===== src/rtl/alu_serial_seq.sv =====
// Bit-serial sequencer driving a single 1-bit ALU slice, LSB first, WIDTH cycles per op.
// Optional SLT support (opcode 0111) is enabled by defining ALU_SERIAL_SLT_EN.
module alu_serial_seq #(
  parameter int WIDTH = 64
) (
  input  logic             clk,
  input  logic             reset,
  input  logic             start,
  input  logic [WIDTH-1:0] a_in,
  input  logic [WIDTH-1:0] b_in,
  input  logic [3:0]       alu_op,
  output logic             busy,
  output logic             done,
  output logic             illegal,
  output logic [WIDTH-1:0] result,
  output logic             zero,
  output logic             carry_out,
  output logic             slice_a,
  output logic             slice_b,
  output logic             slice_cin,
  output logic [3:0]       slice_op,
  input  logic             slice_result,
  input  logic             slice_cout
);

  localparam int CNT_W = $clog2(WIDTH);

  localparam logic [3:0] OP_AND = 4'b0000;
  localparam logic [3:0] OP_OR  = 4'b0001;
  localparam logic [3:0] OP_ADD = 4'b0010;
  localparam logic [3:0] OP_SUB = 4'b0110;
  localparam logic [3:0] OP_SLT = 4'b0111;
  localparam logic [3:0] OP_NOR = 4'b1100;

`ifdef ALU_SERIAL_SLT_EN
  localparam bit SLT_EN = 1'b1;
`else
  localparam bit SLT_EN = 1'b0;
`endif

  typedef enum logic [1:0] {
    IDLE = 2'd0,
    RUN  = 2'd1,
    DONE = 2'd2
  } state_t;

  state_t             state_q, state_d;
  logic [WIDTH-1:0]   a_q, a_d;
  logic [WIDTH-1:0]   b_q, b_d;
  logic [3:0]         op_q, op_d;
  logic [CNT_W-1:0]   cnt_q, cnt_d;
  logic               carry_q, carry_d;
  logic [WIDTH-1:0]   shift_q, shift_d;
  logic [WIDTH-1:0]   result_q, result_d;
  logic               zero_q, zero_d;
  logic               cout_q, cout_d;
  logic               illegal_q, illegal_d;

  // Opcode decode for the incoming request and for the latched operation.
  logic op_in_ok;
  logic op_in_inv;
  logic op_arith;
  logic op_inv;
  logic op_slt;

  always_comb begin
    op_in_ok  = (alu_op == OP_AND) || (alu_op == OP_OR) || (alu_op == OP_ADD) ||
                (alu_op == OP_SUB) || (alu_op == OP_NOR) ||
                (SLT_EN && (alu_op == OP_SLT));
    op_in_inv = (alu_op == OP_SUB) || (alu_op == OP_SLT);
    op_arith  = (op_q == OP_ADD) || (op_q == OP_SUB) || (op_q == OP_SLT);
    op_inv    = (op_q == OP_SUB) || (op_q == OP_SLT);
    op_slt    = SLT_EN && (op_q == OP_SLT);
  end

  // One-hot bit select; drives operand muxing and result-bit insertion.
  logic [WIDTH-1:0] bit_sel;
  logic [WIDTH-1:0] shift_ins;

  generate
    for (genvar gi = 0; gi < WIDTH; gi++) begin : g_bit
      assign bit_sel[gi]   = (cnt_q == CNT_W'(gi));
      assign shift_ins[gi] = bit_sel[gi] ? slice_result : shift_q[gi];
    end
  endgenerate

  logic             running;
  logic             last_bit;
  logic             a_bit;
  logic             b_bit;
  logic [WIDTH-1:0] final_res;
  logic             slt_bit;

  always_comb begin
    running  = (state_q == RUN);
    last_bit = (cnt_q == CNT_W'(WIDTH - 1));
    a_bit    = |(a_q & bit_sel);
    b_bit    = |(b_q & bit_sel);
    // Signed less-than: sum sign XOR overflow (carry into MSB ^ carry out of MSB).
    slt_bit  = slice_result ^ carry_q ^ slice_cout;
    final_res = shift_ins;
    if (op_slt) begin
      final_res = {{(WIDTH-1){1'b0}}, slt_bit};
    end
  end

  always_comb begin
    state_d   = state_q;
    a_d       = a_q;
    b_d       = b_q;
    op_d      = op_q;
    cnt_d     = cnt_q;
    carry_d   = carry_q;
    shift_d   = shift_q;
    result_d  = result_q;
    zero_d    = zero_q;
    cout_d    = cout_q;
    illegal_d = illegal_q;

    case (state_q)
      IDLE: begin
        if (start) begin
          if (op_in_ok) begin
            a_d       = a_in;
            b_d       = b_in;
            op_d      = alu_op;
            cnt_d     = '0;
            carry_d   = op_in_inv;
            illegal_d = 1'b0;
            state_d   = RUN;
          end else begin
            illegal_d = 1'b1;
            result_d  = '0;
            zero_d    = 1'b1;
            cout_d    = 1'b0;
            state_d   = DONE;
          end
        end
      end
      RUN: begin
        shift_d = shift_ins;
        if (op_arith) begin
          carry_d = slice_cout;
        end
        cnt_d = cnt_q + CNT_W'(1);
        if (last_bit) begin
          cnt_d    = '0;
          result_d = final_res;
          zero_d   = ~|final_res;
          cout_d   = op_arith ? slice_cout : 1'b0;
          state_d  = DONE;
        end
      end
      DONE: begin
        state_d = IDLE;
      end
      default: begin
        state_d = IDLE;
      end
    endcase
  end

  always_ff @(posedge clk) begin
    if (reset) begin
      state_q   <= IDLE;
      a_q       <= '0;
      b_q       <= '0;
      op_q      <= '0;
      cnt_q     <= '0;
      carry_q   <= 1'b0;
      shift_q   <= '0;
      result_q  <= '0;
      zero_q    <= 1'b0;
      cout_q    <= 1'b0;
      illegal_q <= 1'b0;
    end else begin
      state_q   <= state_d;
      a_q       <= a_d;
      b_q       <= b_d;
      op_q      <= op_d;
      cnt_q     <= cnt_d;
      carry_q   <= carry_d;
      shift_q   <= shift_d;
      result_q  <= result_d;
      zero_q    <= zero_d;
      cout_q    <= cout_d;
      illegal_q <= illegal_d;
    end
  end

  // Slice drive is quiet outside RUN so the slice sees a benign AND of zeros.
  always_comb begin
    busy      = (state_q != IDLE);
    done      = (state_q == DONE);
    illegal   = illegal_q;
    result    = result_q;
    zero      = zero_q;
    carry_out = cout_q;
    slice_a   = running & a_bit;
    slice_b   = running & (b_bit ^ op_inv);
    slice_cin = running & carry_q;
    slice_op  = 4'b0000;
    if (running) begin
      slice_op = op_arith ? OP_ADD : op_q;
    end
  end

endmodule


===== config.mk =====
export PLATFORM = ihp-sg13g2
export DESIGN_NAME = alu_serial_seq
export DESIGN_NICKNAME = d
export VERILOG_FILES = /design/src/rtl/alu_serial_seq.sv
export SDC_FILE = /design/constraint.sdc
export NUM_CORES = 1
export LEC_CHECK = 0
export BUFFER_PORTS_ARGS = -buffer_cell sg13g2_buf_2
export CAP_MARGIN = 5
export CELL_PAD_IN_SITES_DETAIL_PLACEMENT = 1
export CELL_PAD_IN_SITES_GLOBAL_PLACEMENT = 1
export CORE_ASPECT_RATIO = 1.4
export CORE_UTILIZATION = 33
export CTS_CLUSTER_DIAMETER = 60
export CTS_CLUSTER_SIZE = 6
export DETAILED_ROUTE_END_ITERATION = 16
export PLACE_DENSITY = 0.63
export SLEW_MARGIN = 20
export SYNTH_ARGS = -nofsm -noshare
export SYNTH_HDL_FRONTEND = slang
export SYNTH_SLANG_ARGS = --single-unit

===== constraint.sdc =====
create_clock -name clk -period 4.2 [get_ports clk]
set_input_delay 0.21 -clock clk [delete_from_list [all_inputs] [get_ports clk]]
set_output_delay 0.21 -clock clk [all_outputs]
set_load 0.03 [all_outputs]

# Yosys cells after proc, flatten, opt, wreduce, memory -nomap -nowiden
# Index checks and enable logic that the tools add are counted.
[totals]
wordCells = 211
reg_bits = 272
output_inout_bits = 76
[classes]
n_bitwise = 6
n_mux = 92
eq_ne = 78
add_sub_neg = 1
reduce_logical = 23
[op_table]
columns = ["op", "n"]
rows = [
  ["$eq 6x6->1 const B", 32],
  ["$mux 64", 3],
  ["$reduce_or 64->1", 3],
  ["$and 64x64->64", 2],
  ["$pmux 64 s2", 1],
  ["$eq 6x5->1 const B", 16],
  ["$mux 1", 75],
  ["$eq 6x4->1 const B", 8],
  ["$eq 6x3->1 const B", 4],
  ["$mux 6", 3],
  ["$eq 4x3->1 const B", 4],
  ["$eq 6x2->1 const B", 2],
  ["$pmux 6 s2", 1],
  ["$eq 4x2->1 const B", 2],
  ["$logic_or 1x1->1", 8],
  ["$mux 4", 2],
  ["$ne 2x2->1 const B", 4],
  ["$reduce_and 4->1", 2],
  ["$add 6x1->6 const B", 1],
  ["$eq 6x1->1 const B", 1],
  ["$logic_not 6->1", 1],
  ["$mux 2", 3],
  ["$pmux 1 s2", 3],
  ["$reduce_and 3->1", 2],
  ["other kinds (13)", 17],
]

# Depth between registers and ports, before layout
# Gate-level depths: netlist (run 1).
[depth]
depth_word = 8
ltp_mapped = 10
ltp_nobuf = 7

# Least setup slack after synthesis (run 1)
# OpenSTA, ideal clock, no wires.
[synth_timing]
kind = "register to output"
from = "register cnt_q[0]"
to = "output slice_b"
path_buffers = 2
path_stages_with_launch = 10
t_arrival_ns = 1.330
path_slack_ns = 2.660
cell_sequence = "dfrbpq_1 > buf_8 > or2_1 > buf_2 > nor2_1 > a221oi_1 > nand4_1 > a221oi_1 > nand4_1 > mux2_1"
[synth_via]
elab_chain_len = 5
[synth_lines]
columns = ["item", "line", "rtl"]
rows = [
  ["from (decl)", "51", "logic [CNT_W-1:0] cnt_q, cnt_d;"],
  ["from (signal assigned)", "181", "cnt_q <= cnt_d;"],
  ["$eq 6x1->1 (tied with other cells)", "82", "assign bit_sel[gi] = (cnt_q == CNT_W'(gi));"],
  ["$and 64x64->64 (*)", "98", "b_bit = |(b_q & bit_sel);"],
  ["$reduce_or 64->1 (*)", "98", ""],
  ["$xor 1x1->1 (*)", "200", "slice_b = running & (b_bit ^ op_inv);"],
  ["$and 1x1->1 (*)", "200", ""],
  ["to (decl)", "19", "output logic slice_b,"],
]
# Every way passes the cells marked *; elsewhere a longest branch is shown, timed or not.

# Final worst setup path (run 1)
[layout_timing]
from = "register cnt_q[1]"
to = "output slice_a"
[layout_via]
elab_chain_len = 4
[layout_lines]
columns = ["item", "line", "rtl"]
rows = [
  ["$eq 6x1->1 (tied with other cells)", "82", ""],
  ["$and 64x64->64 (*)", "97", "a_bit = |(a_q & bit_sel);"],
  ["$reduce_or 64->1 (*)", "97", ""],
  ["$and 1x1->1 (*)", "199", "slice_a = running & a_bit;"],
  ["to (decl)", "18", "output logic slice_a,"],
]
# Marks and branches as above.

==> results by group, run 1 <==
Routing
  – Remaining antenna violation count after routing: 0
  – Metal2 Wirelength: about 40000 um
  – Routed Metal3 length: 31300 um
  – Number of iterations in the first detailed-routing pass: 5
  – Total Routed Length: around 76000 um
  – Initial drt markers: 848
  – Via count: between 10000 and 15000
  – Wire per inst: between 30 and 40 um
  – Via-per-instance ratio: 6.09
  – Sum of Metal4 wire segment lengths after detailed routing: between 4000 and 5000 um
  – Number of remaining DRC errors: 0

Timing
  – Crit path setup slack, layout: around 1.6 ns
  – Max-fanout violation count: 0
  – Relative slew slack: 69.9%
  – Setup Skew: roughly 0.0075 ns
  – Final setup violation count: 0
  – Unrepaired setup endpoints after global routing: no
  – Fin crit share: between 60% and 70%
  – Min cycle time layout: between 2 and 3 ns
  – Hold violation total from the final report: 0
  – Fmax achieved: around 390 MHz
  – Total Negative Setup Slacks: 0 ns
  – Final number of max-transition violations: 0
  – Slew of the pin with the lowest slew margin: roughly 0.76 ns

Cells and area
  – Final-stage net count: 2390
  – Area growth syn-to-layout: 25.8%
  – Ratio of cells with drive above 1 in the final layout: between 10% and 20%
  – Number of diodes added for antenna fixing: 0
  – Most common cell after layout, fill and taps aside: sg13g2_nand2_1
  – Commonest cells after routing, fill and taps aside: 343 x sg13g2_nand2_1, 272 x sg13g2_dfrbpq_1, 272 x sg13g2_tiehi, 216 x sg13g2_nor2_1, 213 x sg13g2_buf_2
  – Count of filler cells inserted in the layout: 5565

Setup path
  – Cell with the biggest individual delay on the critical path: sg13g2_buf_1
  – Setup crit start kind: flip-flop
  – Crit-path max cell delay: roughly 0.30 ns
  – Max FO, Critical Path: 8
  – Type of the worst setup path: flip-flop to output pin
  – Dominant delay contributor by cell family on the critical path: buffers and inverters
  – Buf+Inv Stages, Crit Path: 4
  – Worst endpoint required time: ~4 ns
  – Kind of end point of the critical path: output pin
  – Arrival time at the worst endpoint: roughly 2.4 ns
  – Worst path most repeated cell: sg13g2_buf_1
  – Series of cell instances along the critical path: buf_1, nand2b_1, buf_1, nor2_1, buf_1, a22oi_1, nand3_1, nor2_1, mux4_1, a21oi_1, buf_2

Clock tree
  – Root buffer cell: sg13g2_buf_16
  – Cts hold-fix bufs: 0
  – Number of buffers between clock root and the deepest sink: 3
  – Cts bufs inserted: 57
  – CTS H-tree lvls: 3
  – Clk sinks: around 270
  – Post-CTS Resized: 0
  – Clock slew seen by the registers of the worst setup and hold paths: about 0.02 ns
  – Skew-Pair Late Insertion Delay: between 0.2 and 0.3 ns
  – TritonCTS clock tree: done
  – Post-CTS setup buffer count: 0

Yosys
  – Area of the mapped netlist: 25900 sq um
  – Synthesis Warnings: 1
  – Synthesized area per cell: 15.5 sq um
  – Proportion of synthesized chip area in sequential cells: between 50 and 60%
  – Number of distinct library cells after synthesis: 32
  – Number of synthesized register bits: 272
  – Instance count of the mapped netlist: roughly 1700
  – Top cells by area, synth: sg13g2_dfrbpq_1 51%, sg13g2_nand2_1 9.6%, sg13g2_a21oi_1 6.7%
  – Area fraction of the dominant cell type after synthesis: between 50% and 60%
  – Cell taking the most area after synthesis: sg13g2_dfrbpq_1

Power and ir drop
  – Internal cell power: roughly 0.0057 W
  – Static leakage power: ~2800 nW
  – Switching power as a share of total power: between 15 and 20%
  – Sequential Power Share: 52.9%
  – Psw: 0.00119 W
  – Clk pwr share: 41.7%
  – VDD IR-drop max: between 0.007 and 0.008 V
  – Ratio of total power to cell area: 213 nW/um^2
  – Share of total power in combinational logic: about 5.4%

GRT
  – Antenna violations before repair: 0
  – First-pass GRT wire length: between 100000 and 150000 um
  – Pin count of the biggest net entering global routing: 9
  – Total Routing Usage GR: about a tenth
  – Total global routing overflow: 0
  – Via count of the first global-routing pass: 14500

Hold path
  – Type of the tightest min-delay check: input pin to flip-flop

Placed design
  – Detailed placer's ending HPWL: a little over 60000 um
  – Post-Place Setup Slack: 1.92 ns
  – Placer Congestion: approximately 0.55
  – Count of port buffers added during placement: about 210

Run
  – Max-cap violations: 0

Die
  – Floorplan die height: 367 um
  – Area of the core: around 78000 sq um
  – Number of tapcells: 0
  – Total Die Area: around 100000 sq um
  – Ports placed on the boundary: 213
  – FP Rows: 87
  – Effective utilization at floorplan: 33.3%
  – X dimension of the die: 272 um

Status
  – Result of the run: finished clean
==> registers in the layout (all words and copies together) (netlist names), 2 cells and up <==
| register | flops |
|---|---|
| state_q | 2 |
| b_q | 64 |
| result | 64 |
| shift_q | 64 |
| op_q | 4 |
| cnt_q | 6 |
| a_q | 64 |
==> power groups by stage <==
stage               Sequential, W  Clock, W  Combinational (W)
global route              0.00368   0.00303           0.000420
CTS                       0.00367   0.00292           0.000371
floorplan                 0.00367         0           0.000231
finish                    0.00367   0.00290           0.000372
detailed placement        0.00370         0           0.000369
global placement          0.00370         0           0.000361
==> synth_stat cells <==
cell,count
sg13g2_nor4_2,2
sg13g2_nand2_1,343
sg13g2_buf_1,92
sg13g2_and4_1,7
sg13g2_a21o_1,3
sg13g2_tiehi,1
sg13g2_and3_1,6
sg13g2_o21ai_1,55
sg13g2_dfrbpq_1,272
sg13g2_buf_4,3
sg13g2_nand4_1,18
sg13g2_nor2_2,5
sg13g2_nor4_1,13
sg13g2_buf_8,2
sg13g2_mux4_1,1
sg13g2_nand3b_1,5
sg13g2_mux2_1,68
sg13g2_nor3_1,76
sg13g2_a22oi_1,118
sg13g2_a221oi_1,11
sg13g2_or3_1,3
sg13g2_nor2_1,216
sg13g2_nand2_2,3
sg13g2_and2_1,12
sg13g2_a21oi_1,191
sg13g2_inv_1,18
sg13g2_nand2b_1,13
sg13g2_or2_1,9
sg13g2_nand3_1,37
sg13g2_or4_1,3
sg13g2_nor2b_1,12
sg13g2_buf_2,53
==> worst paths after layout <==
check | from | end | slack, ns | cells after the start
worst max-delay path | cnt_q[1]$_SDFFE_PP0P_ | slice_a | 1.61 | 11
worst min register to register | b_q[63]$_SDFFE_PP0P_ | b_q[63]$_SDFFE_PP0P_ | 0.30 | 2
worst max register to register | cnt_q[3]$_SDFFE_PP0P_ | result[9]$_SDFFE_PP0P_ | 1.88 | 9
worst min-delay path | a_in[19] | a_q[19]$_SDFFE_PP0P_ | 0.10 | 3
==> area by class of cell <==
class	instances	area (sq um)	share of cell area, %
flip-flops and latches	272	13300	40.8
clock inverters	5	41.7	0.128
inverters	18	98.0	0.300
tie cells	272	1970	6.05
repair buffers	402	3300	10.1
multi-input cells	1230	11300	34.6
clock buffers	58	2610	8.00
==> routing by layer <==
| layer | vias up | part of all wire (%) | track usage, % |
|---|---|---|---|
| Metal4 | 7 | 5.9 | 0.760 |
| Metal2 | 6404 | 53 | 25.2 |
| Metal1 | 6908 | - | - |
| Metal5 | - | 0.066 | 0 |
| Metal3 | 437 | 41 | 14.6 |
==> logic make-up after synthesis <==
| logic type | after synthesis | share of synthesized area [%] |
|---|---|---|
| mux | 69 | 4.90 |
| other cells | 1 | 0.0280 |
| buf+inv | 168 | 5.15 |
| simple gates | 783 | 24.2 |
| flops | 272 | 51.4 |
| compound gates | 378 | 14.3 |
==> tightest hold or removal path: cells and delay by family <==
| kind | cells | cell delay [ns] |
|---|---|---|
| and+or+nand+nor | 1 | 0.03 |
| AOI/OAI and AO/OA | 1 | 0.05 |
| buffers and inverters | 1 | 0.06 |
==> per-stage QoR <==
step	util [%]	cell area, sq um	power (W)	std cells	hold WS, ns
floorplan	-	27900	0.00390	1942	0.276
global placement	38.5	30000	0.00406	2194	0.289
global route	41.9	32600	0.00712	2257	0.0492
finish	41.9	32600	0.00694	2257	0.105
CTS	41.9	32600	0.00697	2257	0.0540
detailed placement	38.5	30000	0.00407	2194	0.292
No activity file was read; power rests on OpenSTA's default activity.
==> run 2, diff against run 1 <==
- PLACE_DENSITY: 0.63 -> 0.65
- clock period: 4.2 -> 2.1 ns (I/O delays scaled with it)
==> results by group, run 2 (synthesis gave the netlist of run 1 again) <==
Die
  – X dimension of the die: 272 um (unchanged)
  – Total Die Area: 99800 sq um (unchanged)
  – Ports placed on the boundary: 213 (unchanged)
  – Floorplan die height: 367 um (unchanged)
  – Area of the core: 77800 sq um (unchanged)
  – Number of tapcells: 0 (unchanged)
  – FP Rows: 87 (unchanged)
  – Effective utilization at floorplan: 33.3% (unchanged)

Routing
  – Wire per inst: 32.5 um (-2.9%)
  – Metal2 Wirelength: 42900 um (+7.8%)
  – Routed Metal3 length: 32500 um (+3.6%)
  – Total Routed Length: 79600 um (+5.2%)
  – Initial drt markers: 938 (+11%)
  – Via-per-instance ratio: 5.92 (-2.9%)
  – Number of remaining DRC errors: 0 (unchanged)
  – Remaining antenna violation count after routing: 0 (unchanged)
  – Sum of Metal4 wire segment lengths after detailed routing: 4200 um (-5.5%)
  – Number of iterations in the first detailed-routing pass: 5 (unchanged)
  – Via count: 14500 (+5.3%)

Clock tree
  – CTS H-tree lvls: 3 (unchanged)
  – Cts bufs inserted: 56 (-1.8%)
  – Clock slew seen by the registers of the worst setup and hold paths: 0.02 ns (about the same)
  – Number of buffers between clock root and the deepest sink: 3 (unchanged)
  – Clk sinks: 272 (unchanged)
  – Skew-Pair Late Insertion Delay: 0.28 ns (about the same)
  – Root buffer cell: sg13g2_buf_16
  – TritonCTS clock tree: done

Timing
  – Total Negative Setup Slacks: 0 ns (unchanged)
  – Fin crit share: 94.4%
  – Relative slew slack: 79.3% (+9.4 points)
  – Min cycle time layout: between 1.5 and 2 ns
  – Slew of the pin with the lowest slew margin: 0.519 ns (-0.236 ns)
  – Setup Skew: 0.00768 ns (+0.000178 ns)
  – Final number of max-transition violations: 0 (unchanged)
  – Final setup violation count: 0 (unchanged)
  – Hold violation total from the final report: 0 (unchanged)
  – Fmax achieved: 504 MHz
  – Max-fanout violation count: 0 (unchanged)

Cells and area
  – Final-stage net count: 2581 (+8.0%)
  – Number of diodes added for antenna fixing: 0 (unchanged)
  – Ratio of cells with drive above 1 in the final layout: 14.7% (+2.0 points)
  – Commonest cells after routing, fill and taps aside: 341 x sg13g2_nand2_1, 272 x sg13g2_tiehi, 268 x sg13g2_dfrbpq_1, 241 x sg13g2_buf_2, 209 x sg13g2_buf_1
  – Most common cell after layout, fill and taps aside: sg13g2_nand2_1
  – Area growth syn-to-layout: 36.8%

GRT
  – Total global routing overflow: 0 (unchanged)
  – Via count of the first global-routing pass: 15300 (+4.9%)
  – Pin count of the biggest net entering global routing: 9 (unchanged)
  – First-pass GRT wire length: 117000 um (+5.1%)
  – Total Routing Usage GR: 10.3% (+0.46 points)
  – Antenna violations before repair: 0 (unchanged)

Hold path
  – Worst hold stages: 3 (unchanged)
  – Endpoint of the worst hold path: a_q[0]$_SDFFE_PP0P_
  – Hold Crit Start: a_in[0]
  – Type of the tightest min-delay check: input pin to flip-flop

Setup path
  – Startpoint of the worst-slack reg-to-reg timing path: cnt_q[2]$_SDFFE_PP0P_
  – Worst endpoint required time: 2.00 ns (-1.99 ns)
  – Minimum setup slack among reg-to-reg paths: 0.16 ns (-1.72 ns)
  – Kind of end point of the critical path: output pin
  – Setup crit start kind: flip-flop
  – Type of the worst setup path: flip-flop to output pin
  – Endpoint of the worst register-to-register path: zero$_SDFFE_PP0P_
  – Arrival time at the worst endpoint: 1.88 ns (-0.50 ns)
  – Max FO, Critical Path: 7 (-1)
  – Depth of the worst register-to-register path: 8 (-1)

Power and ir drop
  – Share of total power in combinational logic: 6.6% (+1.2 points)
  – Ratio of total power to cell area: 396 nW/um^2 (+86%)
  – Psw: 0.00240 W (+100%)
  – VDD IR-drop max: 0.0193 V (+170%)
  – Internal cell power: 0.0116 W (+100%)
  – Switching power as a share of total power: 17.1% (-0.033 points)
  – Clk pwr share: 41.1% (-0.6 points)
  – Total Power Consumption: 0.0140 W (+100%)
  – Static leakage power: 2630 nW (-5.0%)
  – Sequential Power Share: 52.3% (-0.6 points)

Placed design
  – Placer Congestion: 0.531 (-2.8%)
  – Detailed placer's ending HPWL: 62100 um (+0.97%)
  – Count of port buffers added during placement: 212 (unchanged)

Status
  – Result of the run: finished clean

Run
  – Max-cap violations: 0 (unchanged)
run 2: critical path: stages, from the launching register on:
cell	delay (ns)
sg13g2_dfrbpq_2	0.20
sg13g2_buf_8	0.09
sg13g2_nand2b_2	0.13
sg13g2_nor2_2	0.09
sg13g2_buf_1	0.13
sg13g2_a22oi_1	0.10
sg13g2_nand4_1	0.14
sg13g2_a221oi_1	0.18
sg13g2_nand4_1	0.23
sg13g2_mux2_1	0.21
sg13g2_buf_8	0.09
run 2: worst max path at each step:
stage / startpoint / slack, ns / endpoint / depth (start not counted)
CTS: cnt_q[1]$_SDFFE_PP0P_ / 0.00003 / slice_b / 10
floorplan: cnt_q[1]$_SDFFE_PP0P_ / 0.62 / zero$_SDFFE_PP0P_ / 9
finish: cnt_q[1]$_SDFFE_PP0P_ / 0.12 / slice_b / 10
detailed placement: cnt_q[2]$_SDFFE_PP0P_ / 0.05 / zero$_SDFFE_PP0P_ / 8
global placement: cnt_q[2]$_SDFFE_PP0P_ / 0.07 / result[33]$_SDFFE_PP0P_ / 9
global route: cnt_q[0]$_SDFFE_PP0P_ / -0.04 / slice_a / 11
run 2: per-stage QoR:
stage | cells | worst slack, ns | util (%) | hold slack (ns) | cell area (sq um)
floorplan | 1942 | 0.623 | - | 0.211 | 27900
global placement | 2245 | 0.0743 | 39.2 | 0.279 | 30500
detailed placement | 2245 | 0.0490 | 39.2 | 0.281 | 30500
CTS | 2432 | 0.0000253 | 45.2 | 0.000113 | 35200
global route | 2447 | -0.0364 | 45.6 | 0.00261 | 35500
finish | 2447 | 0.118 | 45.6 | 0.0309 | 35500
run 2: power groups by stage:
stage / clock network [W] / registers, W / logic, W
floorplan: 0 / 0.00734 / 0.000462
global placement: 0 / 0.00739 / 0.000738
detailed placement: 0 / 0.00739 / 0.000756
CTS: 0.00582 / 0.00734 / 0.000899
global route: 0.00602 / 0.00735 / 0.00103
finish: 0.00577 / 0.00734 / 0.000932
run 2: layout make-up:
cell class | instances | area, sq um
clock inverters | 3 | 23.6
flip-flops and latches | 272 | 13300
multi-input cells | 1230 | 11400
fillers | 5417 | 42300
inverters | 18 | 102
clock buffers | 58 | 2610
repair buffers | 594 | 6110
tie cells | 272 | 1970
run 2: repair_timing:
action | in CTS | in global routing
hold endpoints to repair | 118 | 4
resized for setup | 27 | 33
pin swaps | 5 | 15
hold buffers | 118 | 4
setup endpoints to repair | 2 | 3
setup buffers | 9 | 12
run 2: per-layer routing:
metal	share of wire, %	vias to the layer above	global-route usage, %
Metal1	-	7280	-
Metal2	54	6769	26.9
Metal3	41	432	15.1
Metal4	5.3	2	0.581
Metal5	0.011	-	0
==> run 3, diff against run 2 <==
- CTS_CLUSTER_SIZE: 6 -> 5
- PLACE_DENSITY: 0.65 -> 0.63
- clock period: 2.1 -> 2.55 ns (I/O delays scaled with it)
==> results by group, run 3 (synthesis gave the netlist of run 1 again) <==
Die
  – X dimension of the die: 272 um (unchanged)
  – Floorplan die height: 367 um (unchanged)
  – Area of the core: 77800 sq um (unchanged)
  – Total Die Area: 99800 sq um (unchanged)
  – Ports placed on the boundary: 213 (unchanged)
  – Number of tapcells: 0 (unchanged)
  – Effective utilization at floorplan: 33.3% (unchanged)
  – FP Rows: 87 (unchanged)

Timing
  – Relative slew slack: 78.1% (-1.2 points)
  – Slew of the pin with the lowest slew margin: 0.549 ns (+0.0297 ns)
  – Setup Skew: 0.0202 ns (+0.0125 ns)
  – Max-fanout violation count: 0 (unchanged)
  – Hold violation total from the final report: 0 (unchanged)
  – Min cycle time layout: approximately 2.4 ns
  – Fin crit share: about 94%
  – Hold slack: 0.0296 ns (-0.00135 ns)
  – Fmax achieved: about 420 MHz
  – Final number of max-transition violations: 0 (unchanged)
  – Final setup violation count: 0 (unchanged)

Power and ir drop
  – VDD IR-drop max: 0.00750 V (-61%)
  – Static leakage power: 2680 nW (+1.9%)
  – Ratio of total power to cell area: 347 nW/um^2 (-12%)

Placed design
  – Count of port buffers added during placement: 212 (unchanged)
  – Placed inst area: 30100 sq um (-1.1%)
  – Placer Congestion: 0.536 (+0.98%)
  – Detailed placer's ending HPWL: 61800 um (-0.48%)

Routing
  – Via-per-instance ratio: 5.94 (+0.28%)
  – Sum of Metal4 wire segment lengths after detailed routing: 3330 um (-21%)
  – Total Routed Length: 77900 um (-2.2%)
  – Number of iterations in the first detailed-routing pass: 5 (unchanged)
  – Metal2 Wirelength: 42800 um (-0.31%)
  – Wire per inst: 32.8 um (+0.84%)
  – Number of remaining DRC errors: 0 (unchanged)
  – Routed Metal3 length: 31700 um (-2.2%)
  – Via count: 14100 (-2.7%)
  – Remaining antenna violation count after routing: 0 (unchanged)
  – Initial drt markers: 905 (-3.5%)

Setup path
  – Cell with the biggest individual delay on the critical path: sg13g2_nor2_1
  – Max FO, Critical Path: 8 (+1)
  – Worst endpoint required time: 2.42 ns (+0.42 ns)
  – Series of cell instances along the critical path: nand2b_1, nor2_1, buf_4, a22oi_1, nand3_1, nor2_1, mux4_1, a21oi_1, buf_2
  – Crit path launch: cnt_q[1]$_SDFFE_PP0P_
  – Kind of end point of the critical path: output pin
  – Worst path most repeated cell: sg13g2_nor2_1
  – Setup crit start kind: flip-flop
  – Arrival time at the worst endpoint: 2.26 ns (+0.38 ns)
  – Startpoint of the worst-slack reg-to-reg timing path: cnt_q[3]$_SDFFE_PP0P_
  – Minimum setup slack among reg-to-reg paths: 0.42 ns (+0.26 ns)
  – Type of the worst setup path: flip-flop to output pin
  – Crit-path max cell delay: 0.45 ns (+0.22 ns)

Clock tree
  – Cts bufs inserted: 65 (+16%)
  – Clk sinks: 272 (unchanged)
  – Skew-Pair Late Insertion Delay: 0.29 ns (about the same)
  – TritonCTS clock tree: done
  – CTS H-tree lvls: 3 (unchanged)
  – Clock slew seen by the registers of the worst setup and hold paths: 0.02 ns (about the same)
  – Number of buffers between clock root and the deepest sink: 3 (unchanged)
  – Root buffer cell: sg13g2_buf_16

GRT
  – Via count of the first global-routing pass: 14700 (-3.8%)
  – Metal2 routing resource usage after global routing: 26.7% (-0.20 points)
  – Pin count of the biggest net entering global routing: 9 (unchanged)
  – Total Routing Usage GR: 10.1% (-0.21 points)
  – Metal3 layer usage reported by global route: 14.8% (-0.30 points)
  – First-pass GRT wire length: 115000 um (-2.0%)
  – Total global routing overflow: 0 (unchanged)
  – Antenna violations before repair: 0 (unchanged)
  – Global-route track usage on Metal4: 0.231% (-0.35 points)
  – Layer with the highest usage after global routing: Metal2

Cells and area
  – Area growth syn-to-layout: 33.8%
  – Post-route standard cell area excluding fillers: 34700 sq um (-2.2%)
  – Register Area: 13300 sq um (about the same)
  – Final core utilization: 44.6% (-1.0 points)
  – Final-stage net count: 2509 (-2.8%)
  – Most common cell after layout, fill and taps aside: sg13g2_nand2_1
  – Total area of multi-input combinational cells: 11300 sq um (-0.51%)
  – Count of filler cells inserted in the layout: 5409 (-0.15%)
  – Commonest cells after routing, fill and taps aside: 342 x sg13g2_nand2_1, 272 x sg13g2_dfrbpq_1, 272 x sg13g2_tiehi, 228 x sg13g2_buf_2, 210 x sg13g2_nor2_1
  – Ratio of cells with drive above 1 in the final layout: 13.4% (-1.3 points)
  – Number of diodes added for antenna fixing: 0 (unchanged)

Status
  – Result of the run: finished clean

Hold path
  – Hold Crit Start: b_in[4]
  – Type of the tightest min-delay check: input pin to flip-flop

Run
  – Max-cap violations: 0 (unchanged)
run 3: worst paths after layout:
kind                                                end  cells after the start
worst max register to register        zero$_SDFFE_PP0P_                     10
worst min-delay path                b_q[4]$_SDFFE_PP0P_                      3
worst max-delay path                            slice_a                      9
worst min register to register  result[48]$_SDFFE_PP0P_                      2
run 3: metrics by stage:
step / setup slack, ns / total power (W) / cells / TNS, ns
floorplan: 1.07 / 0.00643 / 1942 / 0
finish: 0.162 / 0.0120 / 2374 / 0
CTS: 0.0279 / 0.0121 / 2370 / 0
global route: -0.0136 / 0.0124 / 2374 / -0.0157
detailed placement: 0.311 / 0.00670 / 2207 / 0
global placement: 0.311 / 0.00668 / 2207 / 0
run 3: report_power, final:
| part | internal, W | total (W) | switching [W] |
|---|---|---|---|
| Clock | 0.00372 | 0.00529 | 0.00156 |
| Sequential | 0.00597 | 0.00604 | 0.0000763 |
| Combinational | 0.000299 | 0.000715 | 0.000415 |
run 3: worst max-delay path, delay by kind of cell, from the launching register on:
| family | cells | cell delay, ns |
|---|---|---|
| muxes | 1 | 0.19 |
| and+or+nand+nor | 4 | 0.85 |
| AOI/OAI and AO/OA | 2 | 0.24 |
| buffers and inverters | 2 | 0.44 |
| DFF | 1 | 0.26 |
run 3: what timing repair did:
item	4_1_cts	5_1_grt
gates resized for setup	0	9
hold endpoints to repair	94	0
endpoints found under the setup margin	0	2
setup buffers	0	4
hold buffers	94	0
run 3: area by class of cell:
cell class                      instances  share of cell area [%]
Sequential cell                       272                    38.4
Multi-Input combinational cell       1230                    32.6
Timing Repair Buffer                  513                    14.5
Clock buffer                           66                    8.56
Tie cell                              272                    5.69
Inverter                               18                   0.282
Clock inverter                          3                  0.0575
run 3: metal layers:
metal,up-vias,share of wire [%]
Metal2,6577,55
Metal5,-,0.015
Metal4,6,4.3
Metal3,368,41
Metal1,7139,-
